$ cat src/rtl/mul_pkg.sv
// rtl/mul_pkg.sv - shared types and defaults for the multiplier operand front end
package mul_pkg;

    localparam int MUL_WIDTH   = 16;
    localparam int MUL_LATENCY = 34;

    typedef enum logic [1:0] {
        IDLE  = 2'd0,
        ISSUE = 2'd1,
        WAIT  = 2'd2
    } issuer_state_t;

    typedef struct packed {
        logic [MUL_WIDTH-1:0] multiplicand;
        logic [MUL_WIDTH-1:0] multiplier;
    } operand_pair_t;

endpackage

$ cat src/rtl/mul_operand_issuer_if.sv
// rtl/mul_operand_issuer_if.sv - producer handshake and issue-side bundle of the operand issuer
interface mul_operand_issuer_if #(
    parameter int WIDTH = mul_pkg::MUL_WIDTH,
    parameter int DEPTH = 4
);
    localparam int LW = $clog2(DEPTH + 1);

    logic             in_valid;
    logic             in_ready;
    logic [WIDTH-1:0] in_multiplicand;
    logic [WIDTH-1:0] in_multiplier;
    logic             start;
    logic [WIDTH-1:0] multiplicand;
    logic [WIDTH-1:0] multiplier;
    logic             busy;
    logic [LW-1:0]    level;
    logic [7:0]       issue_count;

    // Producer / observer side
    modport master (
        output in_valid, in_multiplicand, in_multiplier,
        input  in_ready, start, multiplicand, multiplier, busy, level, issue_count
    );

    // Issuer side
    modport slave (
        input  in_valid, in_multiplicand, in_multiplier,
        output in_ready, start, multiplicand, multiplier, busy, level, issue_count
    );

endinterface

$ cat src/rtl/mul_operand_fifo.sv
// rtl/mul_operand_fifo.sv - register-array FIFO holding packed operand pairs
module mul_operand_fifo #(
    parameter int WIDTH = 32,
    parameter int DEPTH = 4
) (
    input  logic                         clk,
    input  logic                         reset,
    input  logic                         push,
    input  logic [WIDTH-1:0]             push_data,
    input  logic                         pop,
    output logic [WIDTH-1:0]             pop_data,
    output logic [$clog2(DEPTH+1)-1:0]   level,
    output logic                         full,
    output logic                         empty
);
    localparam int AW = $clog2(DEPTH);
    localparam int LW = $clog2(DEPTH + 1);

    logic [WIDTH-1:0] mem [DEPTH];
    logic [AW-1:0]    wr_ptr;
    logic [AW-1:0]    rd_ptr;
    logic [LW-1:0]    count;
    logic             do_push;
    logic             do_pop;

    assign full     = (count == LW'(DEPTH));
    assign empty    = (count == '0);
    assign do_push  = push && !full;
    assign do_pop   = pop && !empty;
    assign pop_data = mem[rd_ptr];
    assign level    = count;

    // Storage is data-only; validity is tracked by count, so no reset needed
    always_ff @(posedge clk) begin
        if (do_push) begin
            mem[wr_ptr] <= push_data;
        end
    end

    // Pointers wrap naturally because DEPTH is a power of two
    always_ff @(posedge clk or posedge reset) begin
        if (reset) begin
            wr_ptr <= '0;
            rd_ptr <= '0;
        end else begin
            if (do_push) wr_ptr <= wr_ptr + AW'(1);
            if (do_pop)  rd_ptr <= rd_ptr + AW'(1);
        end
    end

    // Occupancy: simultaneous push and pop leaves it unchanged
    always_ff @(posedge clk or posedge reset) begin
        if (reset) begin
            count <= '0;
        end else begin
            case ({do_push, do_pop})
                2'b10:   count <= count + LW'(1);
                2'b01:   count <= count - LW'(1);
                default: count <= count;
            endcase
        end
    end

endmodule

$ cat src/rtl/mul_operand_issuer.sv
// rtl/mul_operand_issuer.sv - buffers operand pairs and issues them to the shift-add multiplier
module mul_operand_issuer
    import mul_pkg::*;
#(
    parameter int WIDTH      = MUL_WIDTH,
    parameter int DEPTH      = 4,
    parameter int MUL_CYCLES = MUL_LATENCY
) (
    input  logic          clk,
    input  logic          reset,
    mul_operand_issuer_if.slave bus
);
    localparam int LW = $clog2(DEPTH + 1);
    localparam int CW = (MUL_CYCLES > 1) ? $clog2(MUL_CYCLES) : 1;
    localparam logic [CW-1:0] WAIT_LOAD = CW'(MUL_CYCLES - 1);

    issuer_state_t      state;
    issuer_state_t      next_state;
    logic [CW-1:0]      wait_cnt;
    logic               pop;
    logic               push;
    logic               fifo_full;
    logic               fifo_empty;
    logic [2*WIDTH-1:0] head;
    logic [LW-1:0]      fifo_level;
    logic [WIDTH-1:0]   mcand_q;
    logic [WIDTH-1:0]   mplier_q;
    logic [7:0]         issue_cnt_q;

    assign push = bus.in_valid && !fifo_full;

    mul_operand_fifo #(
        .WIDTH (2 * WIDTH),
        .DEPTH (DEPTH)
    ) u_fifo (
        .clk       (clk),
        .reset     (reset),
        .push      (push),
        .push_data ({bus.in_multiplicand, bus.in_multiplier}),
        .pop       (pop),
        .pop_data  (head),
        .level     (fifo_level),
        .full      (fifo_full),
        .empty     (fifo_empty)
    );

    // Next state and pop decode; a pop happens exactly when ISSUE is entered
    always_comb begin
        next_state = state;
        pop        = 1'b0;
        case (state)
            IDLE: begin
                if (!fifo_empty) begin
                    next_state = ISSUE;
                    pop        = 1'b1;
                end
            end
            ISSUE: begin
                next_state = WAIT;
            end
            WAIT: begin
                if (wait_cnt == '0) begin
                    if (!fifo_empty) begin
                        next_state = ISSUE;
                        pop        = 1'b1;
                    end else begin
                        next_state = IDLE;
                    end
                end
            end
            default: begin
                next_state = IDLE;
            end
        endcase
    end

    // State register
    always_ff @(posedge clk or posedge reset) begin
        if (reset) state <= IDLE;
        else       state <= next_state;
    end

    // Multiply window: loaded leaving ISSUE, counts down through WAIT
    always_ff @(posedge clk or posedge reset) begin
        if (reset) begin
            wait_cnt <= '0;
        end else if (state == ISSUE) begin
            wait_cnt <= WAIT_LOAD;
        end else if (state == WAIT && wait_cnt != '0) begin
            wait_cnt <= wait_cnt - CW'(1);
        end
    end

    // Operand registers capture the FIFO head on the pop edge and hold otherwise
    always_ff @(posedge clk or posedge reset) begin
        if (reset) begin
            mcand_q  <= '0;
            mplier_q <= '0;
        end else if (pop) begin
            {mcand_q, mplier_q} <= head;
        end
    end

    // Issue counter, free-running modulo 256
    always_ff @(posedge clk or posedge reset) begin
        if (reset)               issue_cnt_q <= '0;
        else if (state == ISSUE) issue_cnt_q <= issue_cnt_q + 8'd1;
    end

    assign bus.in_ready     = !fifo_full;
    assign bus.start        = (state == ISSUE);
    assign bus.busy         = (state != IDLE);
    assign bus.multiplicand = mcand_q;
    assign bus.multiplier   = mplier_q;
    assign bus.level        = fifo_level;
    assign bus.issue_count  = issue_cnt_q;

endmodule
$ cat src/flat_wrapper.sv
// flat-port wrapper written by rule: the top's interface ports become plain ports
module mul_operand_issuer_flat import mul_pkg::*;
#(
    parameter int WIDTH      = MUL_WIDTH,
    parameter int DEPTH      = 4,
    parameter int MUL_CYCLES = MUL_LATENCY
)
  (clk, reset, bus_in_valid, bus_in_multiplicand, bus_in_multiplier, bus_in_ready, bus_start, bus_multiplicand, bus_multiplier, bus_busy, bus_level, bus_issue_count);
  mul_operand_issuer_if #(.WIDTH(WIDTH), .DEPTH(DEPTH)) bus_i ();
  input  logic clk;
  input  logic reset;
  input wire logic [$bits(bus_i.in_valid)-1:0] bus_in_valid;
  input wire logic [$bits(bus_i.in_multiplicand)-1:0] bus_in_multiplicand;
  input wire logic [$bits(bus_i.in_multiplier)-1:0] bus_in_multiplier;
  output wire logic [$bits(bus_i.in_ready)-1:0] bus_in_ready;
  output wire logic [$bits(bus_i.start)-1:0] bus_start;
  output wire logic [$bits(bus_i.multiplicand)-1:0] bus_multiplicand;
  output wire logic [$bits(bus_i.multiplier)-1:0] bus_multiplier;
  output wire logic [$bits(bus_i.busy)-1:0] bus_busy;
  output wire logic [$bits(bus_i.level)-1:0] bus_level;
  output wire logic [$bits(bus_i.issue_count)-1:0] bus_issue_count;
  assign bus_i.in_valid = bus_in_valid;
  assign bus_i.in_multiplicand = bus_in_multiplicand;
  assign bus_i.in_multiplier = bus_in_multiplier;
  assign bus_in_ready = bus_i.in_ready;
  assign bus_start = bus_i.start;
  assign bus_multiplicand = bus_i.multiplicand;
  assign bus_multiplier = bus_i.multiplier;
  assign bus_busy = bus_i.busy;
  assign bus_level = bus_i.level;
  assign bus_issue_count = bus_i.issue_count;
  mul_operand_issuer #(.WIDTH(WIDTH), .DEPTH(DEPTH), .MUL_CYCLES(MUL_CYCLES)) u_core (.clk(clk), .reset(reset), .bus(bus_i));
endmodule
$ cat config.mk
export PLATFORM = ihp-sg13g2
export DESIGN_NAME = mul_operand_issuer_flat
export DESIGN_NICKNAME = d
export VERILOG_FILES = /design/src/rtl/mul_pkg.sv /design/src/rtl/mul_operand_issuer_if.sv /design/src/rtl/mul_operand_fifo.sv /design/src/rtl/mul_operand_issuer.sv /design/src/flat_wrapper.sv
export SDC_FILE = /design/constraint.sdc
export NUM_CORES = 1
export LEC_CHECK = 0
export BUFFER_PORTS_ARGS = -buffer_cell sg13g2_buf_2
export CELL_PAD_IN_SITES_DETAIL_PLACEMENT = 1
export CELL_PAD_IN_SITES_GLOBAL_PLACEMENT = 2
export CORE_MARGIN = 30
export CORE_UTILIZATION = 42
export CTS_BUF_LIST = sg13g2_buf_4 sg13g2_buf_8
export DETAILED_ROUTE_END_ITERATION = 16
export GPL_TIMING_DRIVEN = 0
export PLACE_DENSITY = 0.8
export SYNTH_ARGS = -nofsm -noshare
export SYNTH_HDL_FRONTEND = slang
export SYNTH_HIERARCHICAL = 1
export SYNTH_SLANG_ARGS = --single-unit
$ cat constraint.sdc
create_clock -name clk -period 1.6 [get_ports clk]
set_clock_uncertainty 0.2 [all_clocks]
set_input_delay 0.32 -clock clk [delete_from_list [all_inputs] [get_ports clk]]
set_output_delay 0.32 -clock clk [all_outputs]
set_load 0.1 [all_outputs]
# Word level (Yosys, flattened, before mapping)
# Memory sizes are Yosys's and may differ from the RTL's. A register that Yosys moved wholly into a read port is not among the register bits.
# Cells that the tools add are included.
[classes]
div_mod_pow = 0
magnitude_cmp = 0
n_reduce_logical = 14
n_mux = 12
n_mul = 0
n_shift = 0
add_sub_neg = 6
bitwise_logic = 0
eq_ne = 7
[ops]
columns = ["operator", "n"]
rows = [
  ["6-bit 2-to-1 mux", 2],
  ["8-bit by 1-bit adder with 8-bit output (second input constant)", 1],
  ["6-bit zero test", 1],
  ["2-bit one-hot mux with 3 select lines", 1],
  ["3-bit one-hot mux with 2 select lines", 1],
  ["2-bit nonzero test", 3],
  ["6-bit nonzero test", 1],
  ["6-bit by 1-bit subtractor with 6-bit output (second input constant)", 1],
  ["1-bit 2-to-1 mux", 5],
  ["2-bit by 1-bit adder with 2-bit output (second input constant)", 2],
  ["2-bit by 1-bit == test with 1-bit output (second input constant)", 2],
  ["2-bit == test (second input constant)", 2],
  ["1-bit logical AND", 4],
  ["2-bit 2-to-1 mux", 2],
  ["3-bit by 1-bit adder with 3-bit output (second input constant)", 1],
  ["3-bit == test (second input constant)", 1],
  ["3-bit zero test", 1],
  ["3-bit by 1-bit subtractor with 3-bit output (second input constant)", 1],
  ["1-bit zero test", 2],
  ["2-bit zero test", 1],
  ["2-bit by 1-bit != test with 1-bit output (second input constant)", 1],
  ["2-bit != test (second input constant)", 1],
  ["1-bit one-hot mux with 2 select lines", 1],
  ["2-bit AND reduction", 1],
]
[word_totals]
regBits = 23
inputBits = 35
mem_bits_rw = 128
latchBits = 0
output_inout_bits = 46
word_cells = 46
memories = 1
mem_bits_ro = 0
[memory_table]
columns = ["memory", "words", "width", "read_ports", "rd_clocked_by_memory_dff", "wr", "line_no", "rtl"]
rows = [
  ["u_core.u_fifo.mem", 4, 32, 1, 1, 1, "mul_operand_fifo.sv:19", "logic [WIDTH-1:0] mem [DEPTH];"],
]

# Longest topological paths before layout
# Gate-level depths: netlist of the first run.
[depth]
depth_word = 7
ltp_mapped = 11
ltp_nobuf = 8

# Cells and area by module
# Netlist of the first run, hierarchy kept.
[modules_own_cells]
columns = ["mod", "cells_each", "instances", "seq_area_each_um2", "area_each_um2"]
rows = [
  ["mul_operand_fifo", 359, 1, 6613.5, 11029.7],
  ["mul_operand_issuer", 150, 1, 2351.5, 3686.9],
]

# Worst setup path after synthesis of the first run
# OpenSTA, ideal clock, no wires.
[synth_timing]
kind = "reg-to-reg"
startpoint = "register u_core.u_fifo.count[2], in the netlist u_core/u_fifo/level[2]"
endpoint = "register u_core.u_fifo.count[0], in the netlist u_core/u_fifo/level[0]"
setup_slack_ns = -0.437
required_ns = 1.283
period_less_slack_ns = 2.037
arrival_time_ns = 1.721
stages_incl_launch_ff = 12
n_path_buf = 3
setup_time_ns = 0.117
path_cell_list = "dfrbpq_1 buf_4 nor3_1 nor4_1 a21oi_2 buf_8 inv_1 buf_1 mux2_1 nor2_1 nor3_1 a21o_1"
[synth_via]
elab_chain_cells = 7
elab_cells_between_ends = 14
classes_between = "3 x eq/ne; 4 x mux; 7 x reduce/logical"
[synth_lines]
columns = ["item", "line_no", "rtl"]
rows = [
  ["start: declaration", "mul_operand_fifo.sv:22", "logic [LW-1:0] count;"],
  ["start signal: assignment", "mul_operand_fifo.sv:57", "2'b10: count <= count + LW'(1);"],
  ["start signal: assignment", "mul_operand_fifo.sv:58", "2'b01: count <= count - LW'(1);"],
  ["start signal: assignment", "mul_operand_fifo.sv:59", "default: count <= count;"],
  ["3-bit zero test *", "mul_operand_fifo.sv:27", "assign empty = (count == '0);"],
  ["net u_core.fifo_empty", "mul_operand_issuer.sv:23", "logic fifo_empty;"],
  ["1-bit 2-to-1 mux *", "mul_operand_issuer.sv:53, mul_operand_issuer.sv:63", ""],
  ["1-bit 2-to-1 mux", "mul_operand_issuer.sv:62", "if (wait_cnt == '0) begin"],
  ["1-bit one-hot mux with 2 select lines *", "mul_operand_issuer.sv:51", "case (state)"],
  ["net u_core.pop", "mul_operand_issuer.sv:20", "logic pop;"],
  ["1-bit logical AND *", "mul_operand_fifo.sv:29", "assign do_pop = pop && !empty;"],
  ["2-bit by 1-bit == test with 1-bit output / 2-bit == test (equally long branches)", "mul_operand_fifo.sv:56", "case ({do_push, do_pop})"],
  ["3-bit one-hot mux with 2 select lines / 2-bit nonzero test (equally long branches)", "--", ""],
]
# The timed path passes the listed nets; every way through them passes the cells marked *.
# A chain may end at the register's enable or synchronous reset.

# Final worst setup path of the first run
[layout_timing]
startpoint = "register u_core.u_fifo.count[0], in the netlist u_core/u_fifo/level[0]"
endpoint = "memory u_core.u_fifo.mem[0][3]"
[layout_via]
elab_chain_cells = 6
[layout_lines]
columns = ["item", "line_no", "rtl"]
rows = [
  ["3-bit == test", "mul_operand_fifo.sv:26", "assign full = (count == LW'(DEPTH));"],
  ["net u_core.fifo_full", "mul_operand_issuer.sv:22", "logic fifo_full;"],
  ["1-bit zero test", "mul_operand_issuer.sv:30", "assign push = bus.in_valid && !fifo_full;"],
  ["1-bit logical AND", "mul_operand_issuer.sv:30", ""],
  ["net u_core.push", "mul_operand_issuer.sv:21", "logic push;"],
  ["1-bit logical AND", "mul_operand_fifo.sv:28", "assign do_push = push && !full;"],
  ["1-bit 2-to-1 mux", "mul_operand_fifo.sv:35", "if (do_push) begin"],
  ["1-bit 2-to-1 mux (not written as such)", "mul_operand_fifo.sv:36", "mem[wr_ptr] <= push_data;"],
  ["end: declaration", "mul_operand_fifo.sv:19", ""],
]
# The timed path passes the listed nets, and every way through them passes these cells.

==> results_dict.tcl, run 1 <==
set metrics [dict create \
    cts.reportedPaths.clkPinSlew_ps 30 \
    cellPowerDensity_nw_per_um2 1180 \
    status "finished with violations" \
    r2r-end "u_core/u_fifo/mem[0][3]$_DFFE_PP_" \
    critPathKind "reg2reg" \
    critical_path.max_fanout 8 \
    hp-start "bus_in_multiplier[10]" \
    yosys-mux-area-fraction_pct 28.2 \
    hold_violations 0 \
    route.vias.total 4873 \
    first_pass_iters 4 \
    area_fraction_in_compound_gates_after_synthesis_pct 1.34 \
    die_width_um 247 \
    starting_density_of_the_core_pct 42.6 \
    combPwrFrac_pct 37.5 \
    htreeDepth 5 \
    final_layout_size_suffix_gt1_share_pct 25.7 \
    final_net_count 872 \
    antenna_found_initial 0 \
    irDropWorstVdd_v 0.0234 \
    leakagePower_uw 1.07 \
    post-dp-hpwl_um 21200 \
    critical_path_source_type "flop" \
    largest_net_degree_at_the_start_of_global_routing 17 \
    synth_cells 509 \
    rows 49 \
    report.final.setup_viol 0 \
    numPlacedInstances 751 \
    drc_violation_total_after_the_first_tritonroute_iteration 193 \
    violations_in_the_final_reports "fanout limit" \
    final_period_minus_worst_setup_slack_ps 1580 \
    insertedDiodeCount 0 \
    ff2ff_path_depth 10 \
    portBuffers 80 \
    detailed_route_vias_per_instance 5.77 \
    nFillCells 2007 \
    ys_types 34 \
    final.period_utilization_pct 98.9 \
    drv_slew 0 \
    critPathRequiredTime_ps 1580 \
    synth_xor_xnor_area_share_pct 1.18 \
    grt-ovfl-total 0 \
    postSynthAreaPerCell_um2 28.9 \
    cts_tree "built" \
    core-area_um2 34600 \
    via_count_of_the_first_global_routing_pass 5476 \
    combinational_family_with_the_most_area_after_synthesis "multiplexers" \
    drc 0 \
    finalPower_uw 22200 \
    worst-endpoint-arrival_ps 1570 \
    layout.cells.non_filler 844 \
    synth-seq-cells 183 \
    tritoncts.num_buffers 49 \
    endpoint_kind "flop" \
    switching_share_pct 28.3 \
    total_switching_power_uw 6280 \
    grt_use_total_pct 6.28 \
    final.hold.worst_slack_ps 30.4 \
    internal_power_uw 16000 \
    final_area_um2 18800 \
    seq_area_um2 8970 \
    power_frac_seq_pct 46.4 \
    utilization_after_layout_pct 54.3 \
    drtAntennaViolNets 0 \
    start_of_the_worst_register_to_register_path "u_core/u_fifo/level[0]$_DFFE_PP0P_" \
    worst_slew_margin_rel_pct 87.5 \
    grt_pass1_wl_um 42900 \
    clock_sinks 183 \
    synthToLayoutAreaGrowth_pct 27.6 \
    postRouteWirelength_um 29000 \
    hold_path.class "in2reg" \
    drv_fanout 1 \
    rsz_0062_raised_after_global_routing "true" \
    die_h_um 247 \
    clockBufferDepth 3 \
    worst_skew_pair.late_latency_ps 310 \
    hold_depth 2 \
    multi_input_comb_area_um2 5200 \
    placed_area_um2 16700 \
    worst_margin_slew_ps 313 \
    die_area_um2 61100 \
    clock_tree.root_cell "buf_8" \
    ys_warn_count 5 \
    setup.reg_to_reg.worst_slack_ps 20 \
    synth_simple_gate_area_share_pct 4.19 \
    taps 0 \
    max_freq_mhz 632 \
    io-pin-count 81 \
    detail_route.wl_per_cell_um 34.3 \
    min_to "u_core/u_fifo/mem[2][10]$_DFFE_PP_" \
    synth-seq-area-share_pct 60.9 \
    power.clock.fraction_pct 16.0 \
    cap_violations 0 \
    syn_area_um2 14700 \
    gp_congestion 0.519 \
]
-- cells by family (layout without fill, tap and decap cells) --
kind of cell,after synthesis,in the layout
AOI/OAI and AO/OA,18,18
DFF,183,183
and+or+nand+nor,62,62
muxes,193,193
xor gates and xnor gates,12,12
buffers and inverters,40,248
other,1,128
-- flip-flops by register name (all words and copies together), names as in the netlist --
register and count:
u_core/u_fifo/mem 128, u_core/u_fifo/wr_ptr 2, u_core/bus.issue_count 8, u_core/u_fifo/rd_ptr 2
u_core/bus.multiplier 16, u_core/wait_cnt 6, u_core/u_fifo/level 3, u_core/state 2
u_core/bus.multiplicand 16
-- worst max path at each step --
stage	startpoint	end	slack, ps	cells past startpoint
final	u_core/u_fifo/level[0]$_DFFE_PP0P_	u_core/u_fifo/mem[0][3]$_DFFE_PP_	20	10
after global routing	u_core/u_fifo/level[0]$_DFFE_PP0P_	u_core/u_fifo/mem[0][26]$_DFFE_PP_	-50	10
after CTS	u_core/u_fifo/level[0]$_DFFE_PP0P_	u_core/u_fifo/mem[2][30]$_DFFE_PP_	-2	11
after detailed placement	u_core/u_fifo/level[0]$_DFFE_PP0P_	u_core/u_fifo/mem[0][3]$_DFFE_PP_	-750	11
after global placement	reset	u_core/bus.multiplicand[12]$_DFFE_PP0P_	-630	2
after floorplan	u_core/u_fifo/level[0]$_DFFE_PP0P_	u_core/u_fifo/mem[0][0]$_DFFE_PP_	-160	9
-- cells in the final DEF (no fill, tap or decap), types with 3 or more instances in the layout --
cell / instances
buf_16: 12
dfrbpq_2: 5
nor3_1: 5
buf_2: 98
mux4_1: 32
tiehi: 128
nand3_1: 10
dlygate4sd3_1: 3
mux2_2: 8
buf_8: 74
a21o_1: 5
a21oi_1: 5
nand2b_1: 8
inv_1: 16
buf_4: 3
xnor2_1: 11
mux2_1: 153
nor2b_1: 5
nand2_1: 4
nor3_2: 6
nand4_1: 4
o21ai_1: 5
dfrbpq_1: 178
buf_1: 41
-- cells in the mapped netlist --
| library cell | instances | area share, % |
|---|---|---|
| buf_2 | 6 | 0.37 |
| mux4_1 | 32 | 8.3 |
| dfrbpq_1 | 183 | 61 |
| buf_16 | 1 | 0.31 |
| a21oi_1 | 5 | 0.31 |
| and2_1 | 1 | 0.062 |
| a21o_1 | 5 | 0.43 |
| nor4_1 | 2 | 0.15 |
| nor3_1 | 8 | 0.49 |
| nand4_1 | 4 | 0.30 |
| nand2_1 | 6 | 0.30 |
| xnor2_1 | 11 | 1.1 |
| inv_1 | 8 | 0.30 |
| nor3_2 | 3 | 0.33 |
| nand3_1 | 10 | 0.62 |
| o21ai_1 | 5 | 0.31 |
| nand2b_2 | 1 | 0.099 |
| mux2_1 | 153 | 19 |
| a221oi_1 | 2 | 0.20 |
| nor2_1 | 4 | 0.20 |
| nor4_2 | 1 | 0.15 |
| or2_1 | 2 | 0.12 |
| buf_1 | 7 | 0.35 |
| nor2b_1 | 7 | 0.43 |
| buf_4 | 2 | 0.20 |
| tiehi | 1 | 0.049 |
| mux2_2 | 8 | 1.1 |
| and4_1 | 2 | 0.20 |
| a21oi_2 | 1 | 0.099 |
| buf_8 | 16 | 2.6 |
| xor2_1 | 1 | 0.099 |
| nand2b_1 | 8 | 0.49 |
| or3_1 | 2 | 0.17 |
| nand3b_1 | 1 | 0.086 |
-- metrics by stage --
stage | TNS [ps] | setup WS [ps]
after floorplan | -13040 | -158
after global placement | -44270 | -626
after detailed placement | -84920 | -747
after CTS | -3.22 | -1.89
after global routing | -861 | -46.1
final | 0 | 17.6
-- per-layer routing --
metal | track usage [%] | part of all wire [%] | vias to the layer above | routed length (µm)
Metal5 | 0 | 0 | - | 0
Metal4 | 0 | 0.40 | 0 | 117
Metal3 | 10.0 | 44 | 29 | 12800
Metal2 | 15.7 | 55 | 2255 | 16000
Metal1 | - | - | 2589 | -
-- worst max-delay path, cell delays in order (launching register included) --
cell,delay (ps)
dfrbpq_2,210
nand2b_2,100
nor2_2,40
nor2b_1,50
buf_2,100
o21ai_1,130
nor3_2,190
buf_8,130
buf_16,70
buf_16,70
mux2_1,160
-- area by class of cell --
class | instances | area share [%]
inverters | 8 | 0.300
tie cells | 128 | 4.95
clock buffers | 49 | 6.16
repair buffers | 156 | 9.88
multi-input cells | 285 | 27.7
flip-flops and latches | 183 | 47.8
clock inverters | 9 | 0.261
plain buffers | 26 | 2.98
-- power by group through the flow --
stage	combinational (µW)	sequential (µW)	clock (µW)
4_1_cts	8290	10300	3630
3_5_place_dp	7750	10300	0
3_3_place_gp	7430	10200	0
6_report	8350	10300	3570
5_1_grt	8820	10500	3830
2_1_floorplan	4520	11700	0
-- repair_timing --
item / in CTS / in global routing
setup endpoints to repair: 167 / 134
setup buffers: 30 / 10
pin swaps: 9 / 11
endpoints found under the hold margin: 0 / 4
gates resized for setup: 74 / 18
hold buffers: 0 / 3
Note: power is estimated with default switching activity, not from simulation.
==> run 2, diff against run 1 <==
--- a/config.mk
+++ b/config.mk
@@ -15,4 +15,5 @@
 export GPL_TIMING_DRIVEN = 0
 export PLACE_DENSITY = 0.8
+export SKIP_CTS_REPAIR_TIMING = 1
 export SYNTH_ARGS = -nofsm -noshare
 export SYNTH_HDL_FRONTEND = slang
==> constraint.sdc (replaced) <==
create_clock -name clk -period 1.6 [get_ports clk]
set_clock_uncertainty 0.2 [all_clocks]
set_input_delay 0.16 -clock clk [delete_from_list [all_inputs] [get_ports clk]]
set_output_delay 0.16 -clock clk [all_outputs]
set_load 0.1 [all_outputs]
==> run 2 against run 1 <==
Compared with the run above:
- power grew 2.0%
- sequential share of layout area shrank 2.4 points
- sequential power hardly changed
- final area rose by 5.2%
- cell count is 4.9% higher
- setup slack got worse by 73 ps
- critical path depth rose by 1
- the flow finishes with violations (hold timing, fanout limit, setup timing)
==> results_dict.tcl, run 2 (synthesis gave the netlist of run 1 again) <==
set metrics [dict create \
    status "finished with violations" \
    violations_in_the_final_reports "hold timing, fanout limit, setup timing" \
    commonest_non_fill_non_tap_cell_in_the_layout "dfrbpq_1" \
    detail_route.wl_per_cell_um 33.5 \
    worst_margin_slew_ps 304 \
    layout_setup_ws_ps -55.1 \
    portBuffers 80 \
    die_area_um2 61100 \
    cts.reportedPaths.clkPinSlew_ps 30 \
    final.period_utilization_pct 103 \
    die_h_um 247 \
    largest_net_degree_at_the_start_of_global_routing 17 \
    final_net_count 913 \
    tritoncts.num_buffers 49 \
    route.vias.total 4990 \
    critical_path.cell_chain "buf_8 -> nand2b_2 -> nor2_2 -> nor2b_1 -> buf_2 -> o21ai_1 -> nor3_2 -> buf_8 -> buf_16 -> buf_16 -> mux2_1" \
    io-pin-count 81 \
    core-area_um2 34600 \
    first_pass_iters 4 \
    cts_tree "built" \
    final_layout_size_suffix_gt1_share_pct 25.2 \
    worst-endpoint-arrival_ps 1640 \
    clock_sinks 183 \
    drtAntennaViolNets 0 \
    critical-path-max-stage-delay_ps 200 \
    critPathKind "reg2reg" \
    drc_violation_total_after_the_first_tritonroute_iteration 168 \
    grt_use_total_pct 6.14 \
    synthToLayoutAreaGrowth_pct 34.2 \
    layout.cells.most_common_list "179 x dfrbpq_1, 153 x mux2_1, 128 x tiehi, 95 x buf_2, 70 x buf_8" \
    post-place-ws_ps -747 \
    clock_tree.root_cell "buf_8" \
    cpMaxStageDelayCell "dfrbpq_2" \
    critPathRequiredTime_ps 1580 \
    drv_fanout 1 \
    taps 0 \
    rsz_0062_raised_after_global_routing "true" \
    endpoint_kind "flop" \
    critical_path.max_fanout 8 \
    grt-ovfl-total 0 \
    die_width_um 247 \
    final.hold.worst_slack_ps -121 \
    via_count_of_the_first_global_routing_pass 5368 \
    htreeDepth 5 \
    detailed_route_vias_per_instance 5.64 \
    clockBufferDepth 3 \
    hold_path.class "in2reg" \
    irDropWorstVdd_v 0.0113 \
    postRouteWirelength_um 29600 \
    cellPowerDensity_nw_per_um2 1150 \
    insertedDiodeCount 0 \
    antenna_found_initial 0 \
    critical_path_source_type "flop" \
    worst_slew_margin_rel_pct 87.9 \
    cap_violations 0 \
    drv_slew 0 \
    leakagePower_uw 1.03 \
    largest_register_ff_count 128 \
    hold_violations 4 \
    register_with_the_most_flip_flops "u_core/u_fifo/mem" \
    final_period_minus_worst_setup_slack_ps 1660 \
    rows 49 \
    nFillCells 1955 \
    worst_skew_pair.late_latency_ps 310 \
    max_freq_mhz 604 \
    gp_congestion 0.519 \
    post-dp-hpwl_um 21200 \
    starting_density_of_the_core_pct 42.6 \
    grt_pass1_wl_um 42100 \
    finalSetupTns_ps -1170 \
    report.final.setup_viol 47 \
    drc 0 \
]
run 2: power by group:
group          switching (µW)  internal (µW)
combinational            4140           4630
clock                    1320           2260
sequential                914           9410
total                    6380          16300
run 2: critical path, delay by kind of cell (launching register included):
kind,cells,cell delay [ps]
buf+inv,5,480
simple gates,4,360
flops,1,200
mux,1,160
compound gates,1,140
run 2: cell type report:
type	instances	area [µm²]	share of cell area [%]
inverters	8	56.2	0.285
flip-flops and latches	183	8970	45.4
tie cells	128	929	4.70
repair buffers	195	2680	13.6
multi-input cells	285	5200	26.3
clock buffers	49	1160	5.85
clock inverters	9	49.0	0.248
plain buffers	28	709	3.59
run 2: per-layer routing:
| layer | wire length [µm] | global-route usage (%) | up-vias |
|---|---|---|---|
| Metal3 | 12800 | 9.93 | 46 |
| Metal1 | - | - | 2670 |
| Metal5 | 0 | 0 | - |
| Metal4 | 338 | 0 | 0 |
| Metal2 | 16500 | 15.2 | 2274 |
run 2: path summary, 6_finish.rpt:
check	startpoint	to	cells after the start	slack, ps
hold / removal	bus_in_multiplicand[13]	u_core/u_fifo/mem[0][29]$_DFFE_PP_	2	-120
hold reg to reg	u_core/bus.issue_count[6]$_DFFE_PP0P_	u_core/bus.issue_count[6]$_DFFE_PP0P_	1	90
max in group asynchronous	reset	u_core/bus.issue_count[3]$_DFFE_PP0P_	6	370
min in group asynchronous	reset	u_core/u_fifo/level[1]$_DFFE_PP0P_	2	30
setup / recovery	u_core/u_fifo/level[0]$_DFFE_PP0P_	u_core/u_fifo/mem[0][3]$_DFFE_PP_	11	-60
setup reg to reg	u_core/u_fifo/level[0]$_DFFE_PP0P_	u_core/u_fifo/mem[0][3]$_DFFE_PP_	11	-60
run 2: through the flow:
| stage | total power [µW] | hold slack, ps | util, % | std cells | cell area (µm²) |
|---|---|---|---|---|---|
| after CTS | 21700 | -156 | 51.7 | 809 | 17900 |
| after global routing | 23600 | -143 | 57.1 | 885 | 19800 |
| final | 22700 | -121 | 57.1 | 885 | 19800 |
| after global placement | 17700 | 73.0 | 47.5 | 716 | 16400 |
| after detailed placement | 18100 | 91.4 | 48.2 | 751 | 16700 |
| after floorplan | 16200 | 89.1 | - | 636 | 15700 |
